<file path="src/rtl/fetch_stage.sv">
// rtl/fetch_stage.sv - MIPS fetch front-end: F_PC, F/D register, variable-latency imem handshake
module fetch_stage #(
    parameter logic [31:0] PC_RESET   = 32'h0000_3000,
    parameter logic [31:0] IMEM_BASE  = 32'h0000_3000,
    parameter logic [31:0] IMEM_BYTES = 32'h0000_4000
) (
    input  logic        clk,
    input  logic        reset_n,
    input  logic [31:0] next_PC,
    input  logic        stall,
    output logic        imem_req,
    output logic [31:0] imem_addr,
    input  logic [31:0] imem_rdata,
    input  logic        imem_ready,
    output logic [31:0] F_PC,
    output logic [31:0] D_PC,
    output logic [31:0] D_instr,
    output logic        D_valid,
    output logic        D_exc_adel,
    output logic        fetch_busy
);

    // Upper bound of the legal window, one bit wider so base+size cannot wrap.
    localparam logic [32:0] IMEM_END = {1'b0, IMEM_BASE} + {1'b0, IMEM_BYTES};

    typedef enum logic [1:0] {
        IDLE = 2'd0,
        REQ  = 2'd1,
        HOLD = 2'd2
    } fetch_state_t;

    fetch_state_t state;
    logic [31:0]  hold_buf;
    logic         bad_addr;
    logic         transfer;
    logic [31:0]  word;

    // Address error: misaligned or outside the instruction window.
    always_comb begin
        bad_addr = (F_PC[1:0] != 2'b00)
                 | (F_PC < IMEM_BASE)
                 | ({1'b0, F_PC} >= IMEM_END);
    end

    // Handshake, hold indication, transfer decision and word selection.
    always_comb begin
        imem_req   = 1'b0;
        imem_addr  = F_PC;
        fetch_busy = 1'b0;
        transfer   = 1'b0;
        word       = 32'h0000_0000;
        case (state)
            IDLE: begin
                fetch_busy = 1'b1;
            end
            REQ: begin
                if (bad_addr) begin
                    // Faulting fetch completes at once without touching memory.
                    transfer = !stall;
                    word     = 32'h0000_0000;
                end else begin
                    imem_req   = 1'b1;
                    fetch_busy = !imem_ready;
                    transfer   = imem_ready && !stall;
                    word       = imem_rdata;
                end
            end
            HOLD: begin
                transfer = !stall;
                word     = hold_buf;
            end
            default: begin
                fetch_busy = 1'b1;
            end
        endcase
    end

    // Fetch FSM, hold buffer, F_PC and the F/D pipeline register.
    always_ff @(posedge clk or negedge reset_n) begin
        if (!reset_n) begin
            state      <= IDLE;
            hold_buf   <= 32'h0000_0000;
            F_PC       <= PC_RESET;
            D_PC       <= 32'h0000_0000;
            D_instr    <= 32'h0000_0000;
            D_valid    <= 1'b0;
            D_exc_adel <= 1'b0;
        end else begin
            if (transfer) begin
                F_PC       <= next_PC;
                D_PC       <= F_PC;
                D_instr    <= word;
                D_valid    <= 1'b1;
                D_exc_adel <= bad_addr;
            end
            case (state)
                IDLE: state <= REQ;
                REQ: begin
                    // Word arrived while decode is held: park it until stall drops.
                    if (!bad_addr && imem_ready && stall) begin
                        hold_buf <= imem_rdata;
                        state    <= HOLD;
                    end
                end
                HOLD: begin
                    if (!stall) begin
                        state <= REQ;
                    end
                end
                default: state <= IDLE;
            endcase
        end
    end

endmodule
</file>
<file path="config.mk">
export PLATFORM = ihp-sg13g2
export DESIGN_NAME = fetch_stage
export DESIGN_NICKNAME = d
export VERILOG_FILES = /design/src/rtl/fetch_stage.sv
export SDC_FILE = /design/constraint.sdc
export NUM_CORES = 1
export LEC_CHECK = 0
export BUFFER_PORTS_ARGS = -buffer_cell sg13g2_buf_2
export CORE_UTILIZATION = 59
export CTS_CLUSTER_SIZE = 7
export DETAILED_ROUTE_END_ITERATION = 16
export GPL_TIMING_DRIVEN = 0
export PLACE_DENSITY_LB_ADDON = 0.12
export SLEW_MARGIN = 0
export SYNTH_ARGS = -nofsm -noshare
export SYNTH_HDL_FRONTEND = slang
export SYNTH_SLANG_ARGS = --single-unit
</file>
<file path="constraint.sdc">
create_clock -name clk -period 2.1 [get_ports clk]
set_input_delay 0.42 -clock clk [delete_from_list [all_inputs] [get_ports clk]]
set_output_delay 0.42 -clock clk [all_outputs]
set_load 0.005 [all_outputs]
</file>
<file path="ihp-sg13g2_excerpts/config.mk">
# Some lines of ihp-sg13g2/config.mk
# The design's config.mk overrides what is set with ?=.
export DONT_USE_CELLS += \
sg13g2_lgcp_1 \
sg13g2_sighold \
sg13g2_slgcp_1 \
sg13g2_dfrbp_2
export IO_PLACER_V ?= Metal2
export IO_PLACER_H ?= Metal3
export MIN_ROUTING_LAYER    ?= Metal2
export MAX_ROUTING_LAYER    ?= Metal5
</file>
<file path="ihp-sg13g2_excerpts/tech.lef">
# Some lines of ihp-sg13g2/lef/sg13g2_tech.lef
LAYER Metal1
  TYPE ROUTING ;
  DIRECTION HORIZONTAL ;
  PITCH 0.42 ;
  WIDTH 0.16 ;
END Metal1
LAYER Metal2
  TYPE ROUTING ;
  DIRECTION VERTICAL ;
  PITCH 0.48 ;
  WIDTH 0.20 ;
END Metal2
LAYER Metal3
  TYPE ROUTING ;
  DIRECTION HORIZONTAL ;
  PITCH 0.42 ;
  WIDTH 0.20 ;
END Metal3
LAYER Metal4
  TYPE ROUTING ;
  DIRECTION VERTICAL ;
  PITCH 0.48 ;
  WIDTH 0.20 ;
END Metal4
LAYER Metal5
  TYPE ROUTING ;
  DIRECTION HORIZONTAL ;
  PITCH 0.42 ;
  WIDTH 0.20 ;
END Metal5
# Some lines of ihp-sg13g2/lef/sg13g2_stdcell.lef
SITE CoreSite
  CLASS CORE ;
  SIZE 0.48 BY 3.78 ;
END CoreSite
</file>
<file path="ihp-sg13g2_excerpts/setRC.tcl">
# Some lines of ihp-sg13g2/setRC.tcl
# kohm/um and pF/um, for estimates until the routed wires are extracted.
set_layer_rc -layer Metal2 -resistance 2.53519E-03 -capacitance 1.69121E-04
set_layer_rc -layer Metal3 -resistance 1.54329E-03 -capacitance 1.82832E-04
set_layer_rc -layer Metal4 -resistance 6.31424E-04 -capacitance 1.66454E-04
set_layer_rc -layer Metal5 -resistance 6.84051E-04 -capacitance 8.57431E-05
set_wire_rc -signal -resistance 2.07259E-03 -capacitance 1.73072E-04
set_wire_rc -clock -resistance 2.48603E-03 -capacitance 1.44812E-04
</file>
<file path="ihp-sg13g2_excerpts/cells.lib">
/* Excerpt of the cell library that the flow read, with its values unchanged. It holds, for a
   selection of cell families, the type with the most total area after synthesis of the first run.
   Some cells of the worst setup path after synthesis of the first run are included. Some of that
   path's arcs have their delay table, in full. Everything else is left out. */
/* ihp-sg13g2/lib/sg13g2_stdcell_typ_1p20V_25C.lib */
library (sg13g2_stdcell_typ_1p20V_25C) {
  delay_model : table_lookup;
  capacitive_load_unit (1,pf);
  leakage_power_unit : "1pW";
  time_unit : "1ns";
  voltage_unit : "1V";
  nom_temperature : 25;
  nom_voltage : 1.2;
  operating_conditions (sg13g2_stdcell_typ_1p20V_25C) {
    process : 1;
    temperature : 25;
    voltage : 1.2;
  }
  lu_table_template (TIMING_DELAY_7x7ds1) {
    variable_1 : input_net_transition;
    variable_2 : total_output_net_capacitance;
  }
  cell (sg13g2_a21oi_1) {
    area : 9.072;
    pin (Y) {
      direction : "output";
      function : "!((A1*A2)+B1)";
      timing () {
        related_pin : "A2";
        timing_sense : negative_unate;
        timing_type : combinational;
        cell_rise (TIMING_DELAY_7x7ds1) {
          index_1 ("0.0186, 0.0966, 0.174, 0.3294, 0.6408, 1.263, 2.5074");
          index_2 ("0.001, 0.0234, 0.039, 0.0648, 0.108, 0.18, 0.3");
          values ( \
            "0.0549455, 0.186451, 0.276798, 0.42621, 0.675843, 1.09195, 1.7847", \
            "0.0831245, 0.219637, 0.310125, 0.459486, 0.709508, 1.12567, 1.81979", \
            "0.100136, 0.247476, 0.338835, 0.488364, 0.738427, 1.15533, 1.84734", \
            "0.12236, 0.296557, 0.393826, 0.546295, 0.796906, 1.21322, 1.90683", \
            "0.149599, 0.375366, 0.487611, 0.654506, 0.914106, 1.33362, 2.02739", \
            "0.180584, 0.486707, 0.627909, 0.826543, 1.11728, 1.56075, 2.26428", \
            "0.221985, 0.635455, 0.826465, 1.08257, 1.43728, 1.94731, 2.70578" \
          );
        }
      }
    }
    pin (A1) {
      direction : "input";
      capacitance : 0.00301392;
    }
    pin (A2) {
      direction : "input";
      capacitance : 0.00304949;
    }
    pin (B1) {
      direction : "input";
      capacitance : 0.00287829;
    }
  }
  cell (sg13g2_buf_1) {
    area : 7.2576;
    cell_leakage_power : 110.317;
    pin (X) {
      direction : "output";
      function : "A";
    }
    pin (A) {
      direction : "input";
      capacitance : 0.00226339;
    }
  }
  cell (sg13g2_dfrbpq_1) {
    area : 48.9888;
    cell_leakage_power : 510.516;
    pin (Q) {
      direction : "output";
      function : "IQ";
    }
    pin (CLK) {
      direction : "input";
      capacitance : 0.00276968;
    }
    pin (D) {
      direction : "input";
      capacitance : 0.00141962;
    }
    pin (RESET_B) {
      direction : "input";
      capacitance : 0.00508666;
    }
    ff (IQ,IQN) {
      clear : "RESET_B'";
      clocked_on : "CLK";
      next_state : "D";
    }
  }
  cell (sg13g2_mux2_1) {
    area : 18.144;
    cell_leakage_power : 246.339;
    pin (X) {
      direction : "output";
      function : "(!S*A0)+(S*A1)";
    }
    pin (A0) {
      direction : "input";
      capacitance : 0.00278055;
    }
    pin (A1) {
      direction : "input";
      capacitance : 0.00288461;
    }
    pin (S) {
      direction : "input";
      capacitance : 0.00505031;
    }
  }
  cell (sg13g2_nand3_1) {
    area : 9.072;
    pin (Y) {
      direction : "output";
      function : "!(A*B*C)";
      timing () {
        related_pin : "B";
        timing_sense : negative_unate;
        timing_type : combinational;
        cell_fall (TIMING_DELAY_7x7ds1) {
          index_1 ("0.0186, 0.0966, 0.174, 0.3294, 0.6408, 1.263, 2.5074");
          index_2 ("0.001, 0.0234, 0.039, 0.0648, 0.108, 0.18, 0.3");
          values ( \
            "0.0533148, 0.188643, 0.281644, 0.435409, 0.692412, 1.12095, 1.83511", \
            "0.0793009, 0.223065, 0.316535, 0.470481, 0.727995, 1.15692, 1.87092", \
            "0.0964369, 0.254611, 0.349713, 0.504202, 0.761771, 1.19054, 1.9057", \
            "0.119542, 0.308527, 0.411013, 0.569884, 0.82877, 1.25777, 1.97299", \
            "0.151558, 0.395689, 0.514605, 0.689952, 0.960926, 1.39386, 2.10871", \
            "0.19783, 0.52577, 0.675432, 0.886294, 1.19177, 1.65365, 2.38264", \
            "0.268195, 0.709684, 0.911292, 1.18024, 1.55747, 2.09096, 2.88425" \
          );
        }
      }
    }
    pin (A) {
      direction : "input";
      capacitance : 0.00287977;
    }
    pin (B) {
      direction : "input";
      capacitance : 0.00300949;
    }
    pin (C) {
      direction : "input";
      capacitance : 0.00297917;
    }
  }
  cell (sg13g2_nor2_1) {
    area : 7.2576;
    pin (Y) {
      direction : "output";
      function : "!(A+B)";
      timing () {
        related_pin : "B";
        timing_sense : negative_unate;
        timing_type : combinational;
        cell_fall (TIMING_DELAY_7x7ds1) {
          index_1 ("0.0186, 0.0966, 0.174, 0.3294, 0.6408, 1.263, 2.5074");
          index_2 ("0.001, 0.0234, 0.039, 0.0648, 0.108, 0.18, 0.3");
          values ( \
            "0.0219387, 0.0737406, 0.108211, 0.165142, 0.260506, 0.419373, 0.68405", \
            "0.0431965, 0.119781, 0.157191, 0.215366, 0.310773, 0.469518, 0.734276", \
            "0.0545436, 0.154157, 0.198188, 0.261703, 0.359724, 0.518755, 0.783124", \
            "0.0688692, 0.205559, 0.262306, 0.339533, 0.449556, 0.615191, 0.880689", \
            "0.0873237, 0.280785, 0.358076, 0.459941, 0.597672, 0.790102, 1.0737", \
            "0.10902, 0.384406, 0.495475, 0.63532, 0.822689, 1.06863, 1.40788", \
            "0.131103, 0.515321, 0.67762, 0.882984, 1.14255, 1.48329, 1.92656" \
          );
        }
      }
    }
    pin (A) {
      direction : "input";
      capacitance : 0.00304068;
    }
    pin (B) {
      direction : "input";
      capacitance : 0.00291906;
    }
  }
  cell (sg13g2_o21ai_1) {
    area : 9.072;
    cell_leakage_power : 126.64;
    pin (Y) {
      direction : "output";
      function : "!((A1+A2)*B1)";
    }
    pin (A1) {
      direction : "input";
      capacitance : 0.00337155;
    }
    pin (A2) {
      direction : "input";
      capacitance : 0.0033406;
    }
    pin (B1) {
      direction : "input";
      capacitance : 0.00320963;
    }
  }
}
</file>
# Word-level counts from Yosys, hierarchy flattened
# Index checks and enable logic that the tools add are counted.
dict set report word_totals {
  input_bits 68
  regBits 132
}
dict set report classes {
  bitwise_logic 2
  n_reduce_logical 10
  muxes 11
  magnitude_cmp 2
  n_eq_ne 4
}
# op count
set op_table {}
lappend op_table {{32-bit one-hot mux with 2 select lines} 1}
lappend op_table {{32-bit by 15-bit greater-or-equal comparator with 1-bit output (second input constant)} 1}
lappend op_table {{32-bit by 14-bit less-than comparator with 1-bit output (second input constant)} 1}
lappend op_table {{32-bit two-way mux} 1}
lappend op_table {{2-bit one-hot mux with 3 select lines} 1}
lappend op_table {{1-bit two-way mux} 4}
lappend op_table {{2-bit two-way mux} 2}
lappend op_table {{2-bit inequality test (second input constant)} 2}
lappend op_table {{1-bit one-hot mux with 2 select lines} 2}
lappend op_table {{2-bit AND reduction} 2}
lappend op_table {{1-bit logical AND} 3}
lappend op_table {{1-bit logical NOT} 3}
lappend op_table {{2-bit by 1-bit equality test with 1-bit output (second input constant)} 1}
lappend op_table {{2-bit equality test (second input constant)} 1}
lappend op_table {{2-bit logical NOT} 1}
lappend op_table {{1-bit OR} 2}
lappend op_table {{2-bit nonzero test} 1}

# Logic depth before layout (Yosys ltp)
# Gate-level depths: netlist of the first run.
dict set report depth {
  word_depth 8
  depth_mapped 8
  ltp_nobuf 5
}

# Worst setup path after synthesis of the first run
# Ideal clock, no wire load.
dict set report synth_path {
  path_kind {register to output}
  from {register F_PC[30]}
  to {output fetch_busy}
  setup_slack_ps 529
  path_stages_with_launch 7
  t_arrival_ps 1151
  path_buffers 1
  path_cell_list {dfrbpq_1 -> nor4_2 -> nand3_1 -> nor4_2 -> nor2_1 -> buf_4 -> a21oi_1}
}
dict set report synth_via {
  elab_chain_cells 5
}
# item line_no
set synth_lines {}
lappend synth_lines {{start: declaration} 15} ;# output logic [31:0] F_PC,
lappend synth_lines {{start signal: assignment} 90} ;# F_PC <= next_PC;
lappend synth_lines {{32-bit by 14-bit less-than comparator with 1-bit output} 41} ;# | (F_PC < IMEM_BASE)
lappend synth_lines {{1-bit OR} 41}
lappend synth_lines {{1-bit OR (*)} 42} ;# | ({1'b0, F_PC} >= IMEM_END);
lappend synth_lines {{1-bit two-way mux (*)} 57} ;# if (bad_addr) begin
lappend synth_lines {{1-bit one-hot mux with 2 select lines (*)} 52} ;# case (state)
lappend synth_lines {{end: declaration} 20} ;# output logic fetch_busy
# Every way passes the cells marked *; elsewhere a longest branch is shown, timed or not.

# Worst setup path in the final report of the first run
dict set report layout_path {
  from {register F_PC[22]}
  to {output fetch_busy}
}
# Same word-level chain as after synthesis.

# Cells and area after synthesis of the first run, for the excerpt's cell types
# cell count area_um2
set synth_cell_usage {}
lappend synth_cell_usage {dfrbpq_1 132 6466.5}
lappend synth_cell_usage {mux2_1 68 1233.8}
lappend synth_cell_usage {o21ai_1 105 952.6}
lappend synth_cell_usage {buf_1 90 653.2}
lappend synth_cell_usage {a21oi_1 20 181.4}
lappend synth_cell_usage {nand3_1 20 181.4}
lappend synth_cell_usage {nor2_1 8 58.1}
lappend synth_cell_usage {{other types (21)} 357 3918.3}
lappend synth_cell_usage {total 800 13645.3}

# Cell delays on the worst setup path before layout of the first run
# Ideal clock, no wire load.
dict set report synth_path_start {
  path_kind {register to output}
  launch_clk_at_ns 0.0000
}
# cell arc edge_in_out input_transition_ns load_pF arc_delay_ns out_arrival_ns
set synth_arcs {}
lappend synth_arcs {dfrbpq_1 {CLK to Q} {rise to fall} 0.0000 0.0247 0.2029 0.2029}
lappend synth_arcs {nor4_2 {A to Y} {fall to rise} 0.0825 0.0031 0.1448 0.3477}
lappend synth_arcs {nand3_1 {B to Y} {rise to fall} 0.0948 0.0198 0.1995 0.5472}
lappend synth_arcs {nor4_2 {B to Y} {fall to rise} 0.1872 0.0264 0.3070 0.8542}
lappend synth_arcs {nor2_1 {B to Y} {rise to fall} 0.2843 0.0071 0.0990 0.9532}
lappend synth_arcs {buf_4 {A to X} {fall to fall} 0.0744 0.0325 0.1113 1.0644}
lappend synth_arcs {a21oi_1 {A2 to Y} {fall to rise} 0.0408 0.0050 0.0867 1.1511}
dict set report synth_path_end {
  t_arrival_ns 1.1511
  t_required_ns 1.6800
  setup_slack_ns 0.5289
}

==> impl_metrics.json, run 1 <==
{
  "vdd_drop_max_mv": 7.63,
  "antenna_left": 0,
  "synth-compound-area-share_pct": 18.0,
  "reg2reg_to": "D_PC[12]",
  "synth.distinct_cells": 28,
  "numCtsBuffers": 49,
  "skew_ps": 11.2,
  "avgRoutedWirePerCell_um": 31.1,
  "fp.dieH_um": 187,
  "r2r_cells": 11,
  "root_buffer": "buf_8",
  "critPathSlowestCell": "dfrbpq_2",
  "clock_path_buffers": 3,
  "io_buffers": 198,
  "cts.clk_slew.worst_paths_ps": 30,
  "leakage_nw": 436,
  "grtUsageTotal_pct": 13.5,
  "initial_utilization_pct": 61.0,
  "cts_sinks": 132,
  "dieWidth_um": 187,
  "final_cell_mix": "buf_2, buf_1, dfrbpq_1",
  "gp_congestion": 0.573,
  "finalWirelength_um": 35800,
  "p_seq_share_pct": 49.4,
  "crit_chain": "nor4_2 -> nand3_1 -> buf_4 -> nor4_2 -> nor2_2 -> buf_4 -> buf_8 -> a21oi_2 -> buf_2",
  "antenna_found_initial": 0,
  "diodes": 0,
  "p_int_mw": 6.05,
  "synth_xor_xnor_area_share_pct": 0.106,
  "die_area_um2": 35000,
  "cp-endpoint": "fetch_busy",
  "ys_warn_count": 1,
  "max_freq_mhz": 489,
  "drv_fanout": 1,
  "grt-ovfl-total": 0,
  "grt_pass1_wl_um": 54300,
  "hold_slack_ps": 238,
  "relSlewSlack_pct": 89.2,
  "io_pins": 200,
  "muxShareOfSynthArea_pct": 9.04,
  "hold_path.class": "in -> reg",
  "final_common_cell": "buf_2",
  "slew_viol_final": 0,
  "critical-path-max-stage-delay_ps": 230,
  "syn2layout_area_growth_pct": 30.3,
  "holdBufCountCts": 0,
  "synthCells": 800,
  "core_um2": 22400,
  "drc": 0,
  "tap_cells": 0,
  "drive_above_1_share_pct": 27.7,
  "fin_util_pct": 79.5,
  "synth_comb_area_leader": "compound AO/OA/AOI/OAI gates",
  "synth_area_um2": 13600,
  "powerDensity_nw_per_um2": 414,
  "vias": 7468,
  "fin_crit_ps": 2050,
  "crit_path_start": "F_PC[22]",
  "ys_seq_area_share_pct": 47.4,
  "setup.worst_path.class": "reg -> out",
  "syn_nets": 868,
  "drt-initial-drc-count": 631,
  "path_max_fanout": 8,
  "tritoncts": "built",
  "required_ps": 1680,
  "p_switching_mw": 1.32,
  "critPathLaunchType": "register",
  "arrival_ps": 1630,
  "tightest_slew_ps": 271,
  "grt_max_degree": 17,
  "htreeDepth": 5,
  "drt-pass1-iter-count": 5,
  "dp_hpwl_um": 26900,
  "grt_pass1_vias": 7692,
  "yosys_register_bits": 132,
  "vias_per_cell": 6.48,
  "r2r_start": "F_PC[22]",
  "setup_violations": 0,
  "timing_hold_violations_final": 0,
  "netSwitchingFraction_pct": 17.9,
  "yosys.area_share.simple_pct": 17.7,
  "min_period_over_period_pct": 97.4,
  "layout.nets": 1219,
  "r2r_slack_ps": 120,
  "maxCapViolCount": 0,
  "synth.avg_cell_area_um2": 17.1,
  "failed_checks": "max-fanout violations",
  "endpoint_kind": "output port",
  "rsz0062_at_grt": "true",
  "fin_total_pwr_mw": 7.37,
  "power_frac_comb_pct": 7.3,
  "status": "finished, violations left",
  "fp-row-count": 39,
  "clockPowerShare_pct": 43.3,
  "clkLatencyLatePin_ps": 370
}
cell families (layout without fill, tap and decap cells):
family	Yosys count	after routing
flip-flops	132	132
multiplexers	68	68
AND/OR/NAND/NOR	260	260
buffers and inverters	117	470
AO/OA/AOI/OAI	222	222
XOR/XNOR	1	1
synth_stat cells, drive strengths merged:
library cell	n	area share [%]
dfrbpq	132	47
a221oi	41	4.4
inv	7	0.28
and4	1	0.11
nor2	8	0.43
buf	110	7.5
nand3b	22	2.0
mux2	68	9.0
nand2b	20	1.3
nor2b	22	1.5
nor4	6	0.80
a21o	35	3.6
nand3	20	1.3
o21ai	105	7.0
nand2	65	3.5
or4	1	0.11
nor3	24	1.6
nand4	19	1.5
a21oi	20	1.3
and2	52	3.5
a22oi	21	1.7
xnor2	1	0.11
timing repair:
action / 4_1_cts / 5_1_grt
pin swaps: 5 / 4
setup buffers: 4 / 2
resized for setup: 9 / 10
setup endpoints to repair: 26 / 24
worst max-delay path: cells and delay by family (launching register included):
kind            cells  cell delay, ps
buf+inv             4             390
simple gates        4             550
flops               1             230
compound gates      1             100
final cells by class:
| cell class | count | area (µm²) |
|---|---|---|
| fillers | 910 | 4570 |
| multi-input cells | 551 | 6150 |
| inverters | 7 | 38.1 |
| clock inverters | 4 | 21.8 |
| flip-flops and latches | 132 | 6480 |
| plain buffers | 110 | 1030 |
| repair buffers | 300 | 2570 |
| clock buffers | 49 | 1500 |
sequential cells by signal, indices dropped and copies added (netlist names):
name	count
D_PC	32
D_instr	32
D_exc_adel	1
F_PC	32
D_valid	1
state	2
hold_buf	32
worst min path at each step:
stage	startpoint	to	slack [ps]	cells after the start
floorplan	D_valid	D_valid	270	1
global placement	D_valid	D_valid	270	1
detailed placement	D_valid	D_valid	280	1
CTS	next_PC[19]	F_PC[19]	220	3
global route	next_PC[21]	F_PC[21]	220	3
finish	next_PC[18]	F_PC[18]	240	3
metal layers:
| metal | up-vias | global-route usage, % | routed length (µm) |
|---|---|---|---|
| Metal4 | 6 | 0.513 | 1680 |
| Metal2 | 3488 | 33.2 | 18100 |
| Metal5 | - | 0 | 33 |
| Metal1 | 3672 | - | - |
| Metal3 | 302 | 21.6 | 16000 |
power by group through the flow:
stage	Combinational (mW)	Sequential (mW)	Clock, mW
after CTS	0.534	3.63	3.20
after floorplan	0.237	3.62	0
after global placement	0.494	3.66	0
final	0.538	3.64	3.19
after detailed placement	0.529	3.65	0
after global routing	0.588	3.65	3.33
through the flow:
| step | area, µm² | std cells | TNS, ps | setup WS [ps] |
|---|---|---|---|---|
| floorplan | 13600 | 800 | 0 | 529 |
| CTS | 17700 | 1151 | 0 | 37.6 |
| detailed placement | 16100 | 1094 | -3850 | -186 |
| finish | 17800 | 1153 | 0 | 54.1 |
| global placement | 15400 | 998 | -21250 | -209 |
| global route | 17800 | 1153 | -25.4 | -24.3 |
Power figures use the tool's default switching activity.
==> inputs of run 2 (changes only) <==
CORE_UTILIZATION = 60   (was 59)
CTS_BUF_LIST = sg13g2_buf_8   (was default)
SLEW_MARGIN = default   (was 0)
==> impl_metrics.json, run 2 (same netlist as run 1, synthesis figures left out) <==
{
  "status": "finished, violations left",
  "failed_checks": "max-fanout violations",
  "r2r_start": "F_PC[14]",
  "vias_per_cell": 6.51,
  "critPathTopFamily": "simple AND/OR/NAND/NOR gates",
  "drive_above_1_share_pct": 27.6,
  "fp-row-count": 39,
  "power_frac_comb_pct": 8.0,
  "timing_hold_violations_final": 0,
  "grtUsageTotal_pct": 13.6,
  "antenna_found_initial": 0,
  "r2r_slack_ps": 160,
  "cts.clk_slew.worst_paths_ps": 30,
  "crit_cells": 9,
  "endpoint_kind": "output port",
  "min_period_over_period_pct": 93.8,
  "netSwitchingFraction_pct": 18.3,
  "critPathSlowestCell": "dfrbpq_2",
  "grt_pass1_vias": 7620,
  "final_common_cell": "buf_2",
  "tritoncts": "built",
  "drt-initial-drc-count": 654,
  "hold_path.class": "reg -> reg",
  "grt_pass1_wl_um": 54000,
  "vias": 7504,
  "crit_top_cell": "buf_4",
  "io_pins": 200,
  "skew_ps": 8.40,
  "crit_buf_inv": 4,
  "clockPowerShare_pct": 38.0,
  "htreeDepth": 5,
  "drc": 0,
  "tightest_slew_ps": 295,
  "initial_utilization_pct": 61.6,
  "numCtsBuffers": 49,
  "reg2reg_to": "D_instr[15]",
  "required_ps": 1680,
  "drv_fanout": 1,
  "drt-pass1-iter-count": 4,
  "finalWirelength_um": 35400,
  "crit_chain": "nor4_2 -> nand3_1 -> buf_4 -> nor4_2 -> nor2_1 -> buf_4 -> buf_4 -> a21oi_2 -> buf_2",
  "leakage_nw": 434,
  "p_seq_share_pct": 54.0,
  "rsz0062_at_grt": "false",
  "fin_setup_tns_ps": 0,
  "holdBufCountCts": 0,
  "root_buffer": "buf_8",
  "crit_path_start": "F_PC[20]",
  "gp_congestion": 0.569,
  "arrival_ps": 1550,
  "wl_metal3_um": 15900,
  "syn2layout_area_growth_pct": 27.7,
  "p_int_mw": 5.50,
  "grt_max_degree": 17,
  "maxCapViolCount": 0,
  "relSlewSlack_pct": 88.2,
  "wl_metal4_um": 1740,
  "grt-ovfl-total": 0,
  "core_um2": 22100,
  "fin_crit_ps": 1970,
  "dieWidth_um": 186,
  "diodes": 0,
  "r2r_cells": 11,
  "wl_metal2_um": 17700,
  "cts_sinks": 132,
  "final_cell_mix": "buf_2, buf_1, dfrbpq_1",
  "fp.dieH_um": 186,
  "tap_cells": 0,
  "cp-endpoint": "fetch_busy",
  "clkLatencyLatePin_ps": 300,
  "critPathLaunchType": "register",
  "setup.worst_path.class": "reg -> out",
  "io_buffers": 198,
  "setup_violations": 0,
  "critical-path-max-stage-delay_ps": 220,
  "die_area_um2": 34500,
  "fin_util_pct": 78.7,
  "avgRoutedWirePerCell_um": 30.7,
  "clock_path_buffers": 3,
  "max_freq_mhz": 508,
  "layout.nets": 1219,
  "p_switching_mw": 1.24,
  "antenna_left": 0,
  "powerDensity_nw_per_um2": 387,
  "vdd_drop_max_mv": 8.44,
  "hold_slack_ps": 282,
  "slew_viol_final": 0,
  "path_max_fanout": 8,
  "worstHoldStart": "D_valid",
  "dp_hpwl_um": 26900
}
==> run 2: per-layer routing <==
metal   up-vias  share of wire (%)  global-route usage (%)
Metal4        8                4.9                   0.495
Metal1     3672                  -                       -
Metal2     3498                 50                    33.8
Metal5        -               0.32                   0.124
Metal3      326                 45                    21.3
==> run 2: cell type report <==
class / count / area, µm²
sequential: 132 / 6480
multi-input combinational: 551 / 6150
fill: 923 / 4720
timing repair buffer: 300 / 2560
clock buffer: 49 / 1160
buffer: 110 / 1030
inverter: 7 / 38.1
clock inverter: 4 / 21.8
==> run 2: power by group through the flow <==
stage | Combinational, mW | Clock [mW] | Sequential, mW
floorplan | 0.237 | 0 | 3.62
global route | 0.587 | 2.69 | 3.65
detailed placement | 0.528 | 0 | 3.65
CTS | 0.535 | 2.56 | 3.63
global placement | 0.494 | 0 | 3.66
finish | 0.538 | 2.56 | 3.64
==> run 2: what timing repair did <==
action                                  in CTS  in global routing
setup buffers                                6                  0
pin swaps                                    4                  2
endpoints found under the setup margin      26                 24
gates cloned                                 0                  0
hold endpoints to repair                     0                  0
gates resized for setup                      4                 13
==> run 2: metrics by stage <==
stage / power [mW] / std cells / instance area (µm²) / setup slack (ps)
after floorplan: 3.86 / 800 / 13600 / 529
after global placement: 4.15 / 998 / 15400 / -205
after detailed placement: 4.18 / 1094 / 16100 / -177
after CTS: 6.73 / 1153 / 17400 / 6.66
after global routing: 6.93 / 1153 / 17400 / 31.2
final: 6.74 / 1153 / 17400 / 131
==> run 2: worst min-delay path by stage <==
stage | cells after the start | to | slack, ps
detailed placement | 1 | D_valid | 280
global route | 3 | F_PC[25] | 280
floorplan | 1 | D_valid | 270
finish | 1 | D_valid | 280
CTS | 3 | F_PC[25] | 280
global placement | 1 | D_valid | 270
==> inputs of run 3 (changes only) <==
clock period = 2.4 ns   (was 2.1 ns; I/O delays follow)
==> impl_metrics.json, run 3 (same netlist as run 1, synthesis figures left out) <==
{
  "grt_busiest_layer": "Metal2",
  "reg2reg_to": "D_instr[15]",
  "htreeDepth": 5,
  "wl_metal2_um": 17400,
  "cts.clk_slew.worst_paths_ps": 20,
  "hold_path.class": "reg -> reg",
  "p_int_mw": 4.81,
  "holdPathStages": 1,
  "wl_metal4_um": 1800,
  "skew_ps": 8.86,
  "drc": 0,
  "syn2layout_area_growth_pct": 27.1,
  "rsz0062_at_grt": "false",
  "dp_hpwl_um": 26900,
  "power_frac_comb_pct": 7.9,
  "required_ps": 1920,
  "place_area_um2": 16100,
  "setup.worst_path.class": "reg -> out",
  "metal4_usage_pct": 0.378,
  "worstHoldStart": "D_valid",
  "wl_metal3_um": 15900,
  "relSlewSlack_pct": 81.4,
  "tritoncts": "built",
  "tap_cells": 0,
  "max_freq_mhz": 444,
  "slew_viol_final": 0,
  "dieWidth_um": 186,
  "drt-initial-drc-count": 639,
  "dp_slack_ps": 123,
  "worstHoldEndpoint": "D_valid",
  "finalWirelength_um": 35200,
  "critPathLaunchType": "register",
  "fin_setup_tns_ps": 0,
  "failed_checks": "max-fanout violations",
  "initial_utilization_pct": 61.6,
  "final_cell_mix": "buf_2, buf_1, dfrbpq_1",
  "gp_congestion": 0.569,
  "vias_per_cell": 6.51,
  "grt_max_degree": 17,
  "diodes": 0,
  "io_buffers": 198,
  "grt-ovfl-total": 0,
  "core_um2": 22100,
  "fp-row-count": 39,
  "min_period_over_period_pct": 93.8,
  "clkLatencyLatePin_ps": 300,
  "fin_util_pct": 78.3,
  "layout.nets": 1216,
  "drt-pass1-iter-count": 4,
  "metal2_usage_pct": 33.9,
  "cts_sinks": 132,
  "r2r_slack_ps": 200,
  "tightest_slew_ps": 466,
  "netSwitchingFraction_pct": 18.3,
  "r2r_start": "F_PC[17]",
  "antenna_found_initial": 0,
  "final_common_cell": "buf_2",
  "p_seq_share_pct": 54.0,
  "powerDensity_nw_per_um2": 339,
  "leakage_nw": 436,
  "avgRoutedWirePerCell_um": 30.6,
  "io_pins": 200,
  "grt_pass1_vias": 7637,
  "drive_above_1_share_pct": 26.3,
  "numCtsBuffers": 49,
  "grtUsageTotal_pct": 13.6,
  "drv_fanout": 1,
  "setup_violations": 0,
  "maxCapViolCount": 0,
  "antenna_left": 0,
  "timing_hold_violations_final": 0,
  "endpoint_kind": "output port",
  "status": "finished, violations left",
  "clockPowerShare_pct": 38.1,
  "die_area_um2": 34500,
  "metal3_usage_pct": 21.3,
  "p_switching_mw": 1.07,
  "arrival_ps": 1770,
  "grt_pass1_wl_um": 54000,
  "clock_path_buffers": 3,
  "fp.dieH_um": 186,
  "path_max_fanout": 8,
  "stdcell_area_um2": 17300,
  "fin_ws_ps": 148,
  "fin_crit_ps": 2250,
  "vias": 7492,
  "vdd_drop_max_mv": 6.95,
  "r2r_cells": 11,
  "root_buffer": "buf_8"
}
[run 3: final cells by class]
class                           count  area [µm²]
Clock buffer                       49        1160
Inverter                            7        38.1
Timing Repair Buffer              297        2520
Buffer                            110        1030
Multi-Input combinational cell    551        6120
Sequential cell                   132        6470
Clock inverter                      4        21.8
Fill cell                         928        4800
[run 3: per-layer routing]
layer   vias to the layer above  part of all wire (%)
Metal2                     3465                    49
Metal4                        6                   5.1
Metal5                        -                  0.33
Metal1                     3671                     -
Metal3                      350                    45
[run 3: worst max path at each step]
| stage | cells past startpoint | slack [ps] | to | startpoint |
|---|---|---|---|---|
| 2_1_floorplan | 6 | 770 | fetch_busy | F_PC[30] |
| 3_3_place_gp | 1 | 30 | D_PC[10] | reset_n |
| 3_5_place_dp | 10 | 120 | D_instr[15] | F_PC[22] |
| 4_1_cts | 8 | 80 | fetch_busy | F_PC[17] |
| 5_1_grt | 9 | 20 | fetch_busy | F_PC[18] |
| 6_report | 9 | 150 | fetch_busy | F_PC[17] |
[run 3: power groups by stage]
stage,Clock [mW],Combinational [mW],Sequential [mW]
after detailed placement,0,0.462,3.20
after global routing,2.35,0.510,3.19
after floorplan,0,0.208,3.17
final,2.24,0.465,3.18
after CTS,2.24,0.465,3.18
after global placement,0,0.432,3.20
[run 3: what timing repair did]
item                       in CTS  in global routing
hold buffers                    0                  0
setup endpoints to repair       1                  6
setup buffers                   1                  2
pin swaps                       1                  1
gates resized for setup         0                  1
[run 3: critical path, stage by stage, from the launching register on]
cell	delay [ps]
dfrbpq_1	250
nor4_2	190
nand3_1	140
buf_4	110
nor4_2	150
nor2_1	80
buf_4	90
buf_1	160
a21oi_1	170
buf_2	120
[run 3: per-stage QoR]
stage,power [mW],std cells,hold WS [ps]
floorplan,3.37,800,271
global placement,3.63,998,271
detailed placement,3.66,1094,279
CTS,5.88,1148,286
global route,6.05,1150,312
finish,5.88,1150,282
